==> config.mk <==
export PLATFORM = ihp-sg13g2
export DESIGN_NAME = serial_subtractor
export DESIGN_NICKNAME = d
export VERILOG_FILES = /design/src/rtl/serial_subtractor.sv
export SDC_FILE = /design/constraint.sdc
export NUM_CORES = 1
export LEC_CHECK = 0
export BUFFER_PORTS_ARGS = -buffer_cell sg13g2_buf_4
export CAP_MARGIN = 10
export CORE_UTILIZATION = 45
export CTS_CLUSTER_DIAMETER = 150
export CTS_CLUSTER_SIZE = 8
export DETAILED_ROUTE_END_ITERATION = 12
export HOLD_SLACK_MARGIN = 0.1
export PLACE_DENSITY = 0.72
export SYNTH_ARGS = -nofsm -noshare
export SYNTH_HDL_FRONTEND = slang
export SYNTH_SLANG_ARGS = --single-unit
==> constraint.sdc <==
create_clock -name clk -period 2.1 [get_ports clk]
set_input_delay 0.105 -clock clk [delete_from_list [all_inputs] [get_ports clk]]
set_output_delay 0.105 -clock clk [all_outputs]
set_load 0.01 [all_outputs]
==> src/rtl/serial_subtractor.sv <==
// Bit-serial subtractor: frames arrive LSB first with first/last markers.
// Each accepted bit goes through two pipeline stages to a frame-aligned output beat.
module serial_subtractor #(
    parameter int CNT_W = 8
) (
    input  logic             clk,
    input  logic             rst_n,
    input  logic             in_valid,
    input  logic             in_first,
    input  logic             in_last,
    input  logic             A,
    input  logic             B,
    input  logic             Borrow_in,
    output logic             out_valid,
    output logic             out_last,
    output logic             Diff,
    output logic             Borrow_out,
    output logic [CNT_W-1:0] bit_count,
    output logic             seq_err
);

    typedef enum logic {IDLE, ACTIVE} state_t;

    state_t             state;
    logic               borrow_q;
    logic [CNT_W-1:0]   cnt_q;

    logic               vld_p1;
    logic               diff_p1;
    logic               borrow_p1;
    logic               last_p1;
    logic [CNT_W-1:0]   cnt_p1;

    function automatic logic [CNT_W-1:0] sat_inc(input logic [CNT_W-1:0] v);
        return (&v) ? v : v + CNT_W'(1);
    endfunction

    function automatic logic borrow_fn(input logic a, input logic b, input logic bi);
        return (~a & b) | (~(a ^ b) & bi);
    endfunction

    logic               b_in;
    logic               diff_c;
    logic               bnext_c;
    logic               accept;
    logic               err_c;
    logic [CNT_W-1:0]   cnt_next;

    always_comb begin
        b_in     = in_first ? Borrow_in : borrow_q;
        diff_c   = A ^ B ^ b_in;
        bnext_c  = borrow_fn(A, B, b_in);
        // A bit is only usable when it starts a frame or continues an open one.
        accept   = in_valid & (in_first | (state == ACTIVE));
        err_c    = in_valid & (in_first ? (state == ACTIVE) : (state == IDLE));
        cnt_next = in_first ? CNT_W'(1) : sat_inc(cnt_q);
    end

    // Frame control and stage 1
    always_ff @(posedge clk) begin
        if (!rst_n) begin
            state     <= IDLE;
            borrow_q  <= 1'b0;
            cnt_q     <= '0;
            seq_err   <= 1'b0;
            vld_p1    <= 1'b0;
            diff_p1   <= 1'b0;
            borrow_p1 <= 1'b0;
            last_p1   <= 1'b0;
            cnt_p1    <= '0;
        end else begin
            seq_err <= err_c;
            vld_p1  <= accept;
            last_p1 <= accept & in_last;
            if (accept) begin
                state     <= in_last ? IDLE : ACTIVE;
                borrow_q  <= bnext_c;
                cnt_q     <= cnt_next;
                diff_p1   <= diff_c;
                borrow_p1 <= bnext_c;
                cnt_p1    <= cnt_next;
            end
        end
    end

    // Stage 2: frame summary fields are only exposed on the closing beat
    always_ff @(posedge clk) begin
        if (!rst_n) begin
            out_valid  <= 1'b0;
            out_last   <= 1'b0;
            Diff       <= 1'b0;
            Borrow_out <= 1'b0;
            bit_count  <= '0;
        end else begin
            out_valid  <= vld_p1;
            out_last   <= last_p1;
            Diff       <= vld_p1 & diff_p1;
            Borrow_out <= last_p1 & borrow_p1;
            bit_count  <= last_p1 ? cnt_p1 : '0;
        end
    end

endmodule
==> impl_metrics.json, run 1 <==
{
  "status": "finished clean",
  "cpMostUsedCell": "nor3_1",
  "hold_path.class": "input pin to flop",
  "stdcell_area_sq_um": 2620,
  "cp.required_ps": 2170,
  "fin_skew_ps": 8.34,
  "yosysTopAreaCell": "dfrbpq_1",
  "cts_resized": 0,
  "drt-vias-per-instance": 5.03,
  "worst_pin_slew_ps": 334,
  "power_density_nw_per_um2": 334,
  "fp-row-count": 17,
  "routabilityCongestion": 0.472,
  "clk_latency_ps": 200,
  "taps": 0,
  "synthDistinctLibCells": 27,
  "drive_above_1_share_pct": 16.6,
  "setup_viol": 0,
  "worstPathArrival_ps": 1290,
  "ant_nets": 0,
  "cp-start-kind": "flop",
  "vias": 820,
  "antenna_found_initial": 0,
  "drv_slew": 0,
  "setup_tns_ps": 0,
  "clock.fmax_ghz": 0.820,
  "clock-sinks": 26,
  "cts_tree": "done",
  "grt_overflow": 0,
  "clkTransAtPathRegs_ps": 70,
  "period_needed_ps": 1220,
  "critPathBufInv": 0,
  "synth_area_leaders": "dfrbpq_1, and2_1, a21oi_1",
  "die-area_sq_um": 10500,
  "layout_common_cells": "dfrbpq_1, tiehi, buf_4",
  "drt_pass1_iterations": 4,
  "p_leak_uw": 0.117,
  "num_antenna_cells": 0,
  "cts.path.max_buffers": 2,
  "worst_path_dominant_cell_family": "simple AND/OR/NAND/NOR gates",
  "ys.warnings.count": 1,
  "cts_made_buffers": 5,
  "grt_pass1_vias": 844,
  "fp.coreArea_sq_um": 4290,
  "hpwl_microns": 2370,
  "wl_per_cell_microns": 19.0,
  "largest_registers": "bit_count: 8 flops, cnt_p1: 8 flops",
  "cp_slowest_cell": "nor3_1",
  "fin_cells": 163,
  "worst-setup-path-type": "flop to flop",
  "htreeDepth": 2,
  "netlist.area_leader.share_pct": 62.5,
  "grt_pass1_wl_microns": 5200,
  "grt_use_total_pct": 4.65,
  "io_pins": 21,
  "maxCapViolCount": 0,
  "dpl_worst_slack_ps": 917,
  "synth_seq_cells": 26,
  "root_buffer": "buf_2",
  "synth_area_sq_um": 2040,
  "portBuffers": 20,
  "vdd_drop_max_uv": 1150,
  "end_kind": "flop",
  "totalWireLength_microns": 3090,
  "setup_slack_ps": 880,
  "route.detailed.drc": 0,
  "crit_path_max_fanout": 7,
  "drt_iter0_drc": 78,
  "synth_seq_area_share_pct": 62.5,
  "synthCells": 107,
  "path_cells": "nand3_1, nor3_1, a21oi_1, nor3_1",
  "start_util_pct": 47.6,
  "fin_nets": 171,
  "hold_viol_final": 0,
  "synth_ff_type": "dfrbpq_1",
  "placedCellCount": 153,
  "dpl-instance-area_sq_um": 2520,
  "postLayoutCoreUtil_pct": 61.2,
  "rsz0062_at_grt": "no",
  "relSlewSlack_pct": 86.7,
  "grt_max_degree": 9,
  "syn_to_final_growth_pct": 28.6,
  "critPathMaxStageDelay_ps": 310,
  "reg2reg_slack_ps": 880,
  "die_w_microns": 102,
  "die_h_microns": 102,
  "drv_fanout": 0,
  "synth_area_per_cell_sq_um": 19.1,
  "period_share_pct": 58.1
}
-- power breakdown --
group	internal (uW)	switching (uW)
clock network	50.7	96.8
registers	675	4.20
logic	22.8	25.8
total	748	127
-- final cells by class --
type,count,area [sq um]
inverters,9,49.0
clock inverters,2,10.9
fillers,225,1670
repair buffers,27,368
tie cells,26,189
clock buffers,5,45.4
flip-flops and latches,26,1270
multi-input cells,68,686
-- cell usage after synthesis (all sizes together) (3+ instances only) --
library cell	n
o21ai	9
and2	13
a21oi	11
buf	3
nand2	4
inv	9
nor2	5
dfrbpq	26
nor3	4
-- metal layers --
metal	up-vias	GRT usage, %	routed length, microns
Metal5	-	0	0
Metal4	0	0	60
Metal3	13	6.13	1200
Metal2	338	13.5	1830
Metal1	469	-	-
-- what timing repair did --
action,in CTS,in global routing
setup buffers,0,0
endpoints found under the hold margin,8,0
hold buffers,3,0
-- worst paths after layout --
check | cells after the start | end | start
max | 4 | cnt_p1[6] | cnt_p1[0]
min reg2reg | 1 | Diff | diff_p1
max reg2reg | 4 | cnt_p1[6] | cnt_p1[0]
min | 3 | state | in_first
-- cell families after synthesis --
family	Yosys count	share of synthesized area (%)
and+or+nand+nor	41	19.7
muxes	1	0.890
xor gates and xnor gates	3	2.14
other	1	0.356
DFF	26	62.5
AOI/OAI and AO/OA	23	10.9
buffers and inverters	12	3.56
-- stage by stage --
stage                     hold WS, ps  power, uW
after floorplan                   189        718
final                             107        875
after CTS                         100        882
after global routing              107        903
after detailed placement          265        737
after global placement            263        735
-- tightest hold or removal path: cells and delay by family --
kind,cells,cell delay (ps)
compound gates,1,60
simple gates,1,50
buf+inv,1,60
(Power assumes the default switching activity.)
==> run 2: changes to the inputs <==
Clock period 2.1 ns to 1.3 ns, I/O delays scaled along.
==> run 2 against run 1 <==
  * Combinational power is 69% higher
  * Die area unchanged
  * Clock power grew 64%
  * Global-route usage about the same
  * Register-to-register slack got worse by 700 ps
  * Maximum frequency up 8.7%
  * Worst hold slack better by 2.0 ps
  * Cell area increased by 1.9%
  * Utilization rose by 1.1 points
  * Clock skew is 2.3 ps higher
  * Critical path type unchanged
  * Critical endpoint unchanged
==> impl_metrics.json, run 2 (synthesis gave the netlist of run 1 again) <==
{
  "status": "finished clean",
  "grt_pass1_vias": 891,
  "start_util_pct": 47.6,
  "p_leak_uw": 0.116,
  "vias": 868,
  "vdd_drop_max_uv": 7720,
  "grt_overflow": 0,
  "route.detailed.drc": 0,
  "reg2reg_slack_ps": 180,
  "setup_tns_ps": 0,
  "htreeDepth": 2,
  "cp.required_ps": 1410,
  "drt-vias-per-instance": 5.23,
  "antenna_found_initial": 0,
  "fp-row-count": 17,
  "hold_end": "borrow_p1",
  "switchingPower_uw": 209,
  "min_from": "B",
  "largest_registers": "bit_count: 8 flops, cnt_p1: 8 flops",
  "die-area_sq_um": 10500,
  "cts_made_buffers": 5,
  "drv_fanout": 0,
  "placedCellCount": 153,
  "grt_max_degree": 9,
  "grt_use_total_pct": 4.69,
  "hold_viol_final": 0,
  "taps": 0,
  "power_density_nw_per_um2": 532,
  "ff2ff_path_depth": 4,
  "grt_pass1_wl_microns": 5440,
  "end_kind": "flop",
  "clock-sinks": 26,
  "die_h_microns": 102,
  "cts_tree": "done",
  "fp.coreArea_sq_um": 4290,
  "cp-start-kind": "flop",
  "syn_to_final_growth_pct": 31.0,
  "drive_above_1_share_pct": 17.5,
  "drt_iter0_drc": 111,
  "p_clk_share_pct": 17.1,
  "wl_per_cell_microns": 19.1,
  "worst-setup-path-type": "flop to flop",
  "clkTransAtPathRegs_ps": 80,
  "die_w_microns": 102,
  "fill_cells": 219,
  "hpwl_microns": 2350,
  "num_antenna_cells": 0,
  "period_share_pct": 86.3,
  "drt_pass1_iterations": 4,
  "maxCapViolCount": 0,
  "clock.fmax_ghz": 0.891,
  "crit_path_max_fanout": 7,
  "holdPathStages": 3,
  "routabilityCongestion": 0.472,
  "internal_power_uw": 1210,
  "relSlewSlack_pct": 89.5,
  "totalWireLength_microns": 3170,
  "p_sw_share_pct": 14.7,
  "comb_power_share_pct": 5.8,
  "period_needed_ps": 1120,
  "fin_skew_ps": 10.6,
  "clk_latency_ps": 210,
  "root_buffer": "buf_2",
  "fin_nets": 174,
  "worstPathArrival_ps": 1230,
  "layout_common_cells": "dfrbpq_1, tiehi, buf_4",
  "rsz0062_at_grt": "no",
  "reg2reg_from": "cnt_p1[0]",
  "worst_pin_slew_ps": 264,
  "hold_path.class": "input pin to flop",
  "io_pins": 21,
  "power_frac_seq_pct": 77.2,
  "setup_viol": 0,
  "r2r_end": "cnt_p1[6]",
  "portBuffers": 20,
  "drv_slew": 0,
  "ant_nets": 0,
  "fin_cells": 166,
  "cts.path.max_buffers": 2
}
-- run 2: cell count changes in the layout (fill, tap and decap cells not counted) --
cell           delta
dlygate4sd3_1     +2
buf_2             +1
nor3_1            -1
nor3_2            +1
-- run 2: worst max path at each step --
stage / slack, ps / depth (start not counted) / endpoint / startpoint
after CTS: 80 / 4 / cnt_p1[1] / cnt_p1[0]
after floorplan: 280 / 4 / cnt_p1[0] / cnt_p1[0]
final: 180 / 4 / cnt_p1[6] / cnt_p1[0]
after global placement: 190 / 4 / cnt_p1[1] / cnt_p1[1]
after detailed placement: 100 / 4 / cnt_p1[1] / cnt_p1[0]
after global routing: 40 / 5 / cnt_p1[3] / cnt_p1[0]
-- run 2: metal layers --
| layer | GRT usage [%] | wire [microns] | up-vias |
|---|---|---|---|
| Metal2 | 12.9 | 1740 | 368 |
| Metal4 | 0.0938 | 123 | 0 |
| Metal3 | 6.65 | 1300 | 26 |
| Metal5 | 0 | 0 | - |
| Metal1 | - | - | 474 |
-- run 2: worst max-delay path, cell delays in order, from the launching register on --
cell,delay [ps]
dfrbpq_1,270
nand3_1,270
nor3_2,240
and4_1,210
nor3_1,40
-- run 2: what timing repair did --
action / in CTS / in global routing
hold buffers: 5 / 0
setup buffers: 0 / 1
hold endpoints to repair: 10 / 0
endpoints found under the setup margin: 0 / 8
resized for setup: 0 / 1
-- run 2: cell type report --
cell class                 instances  area [sq um]  share of cell area (%)
inverter                           9          49.0                    1.83
clock buffer                       5          45.4                    1.70
timing repair buffer              30           410                    15.4
clock inverter                     2          10.9                   0.408
multi-input combinational         68           693                    26.0
tie                               26           189                    7.07
sequential                        26          1270                    47.7
-- run 2: metrics by stage --
step           total power, uW  utilization (%)  cell area (sq um)  setup WS [ps]  hold slack [ps]
6_report                  1420             62.3               2670            178              109
5_1_grt                   1470             62.3               2670           36.6              110
4_1_cts                   1430             61.9               2650           77.4              101
3_5_place_dp              1190             58.7               2520            101              233
3_3_place_gp              1190             58.7               2520            188              227
2_1_floorplan             1160                -               2220            275              149
-- run 2: power groups by stage --
stage	combinational (uW)	sequential [uW]	clock [uW]
5_1_grt	91.8	1090	283
3_5_place_dp	70.9	1120	0
6_report	81.9	1100	243
3_3_place_gp	69.0	1120	0
4_1_cts	80.2	1090	255
2_1_floorplan	42.2	1120	0
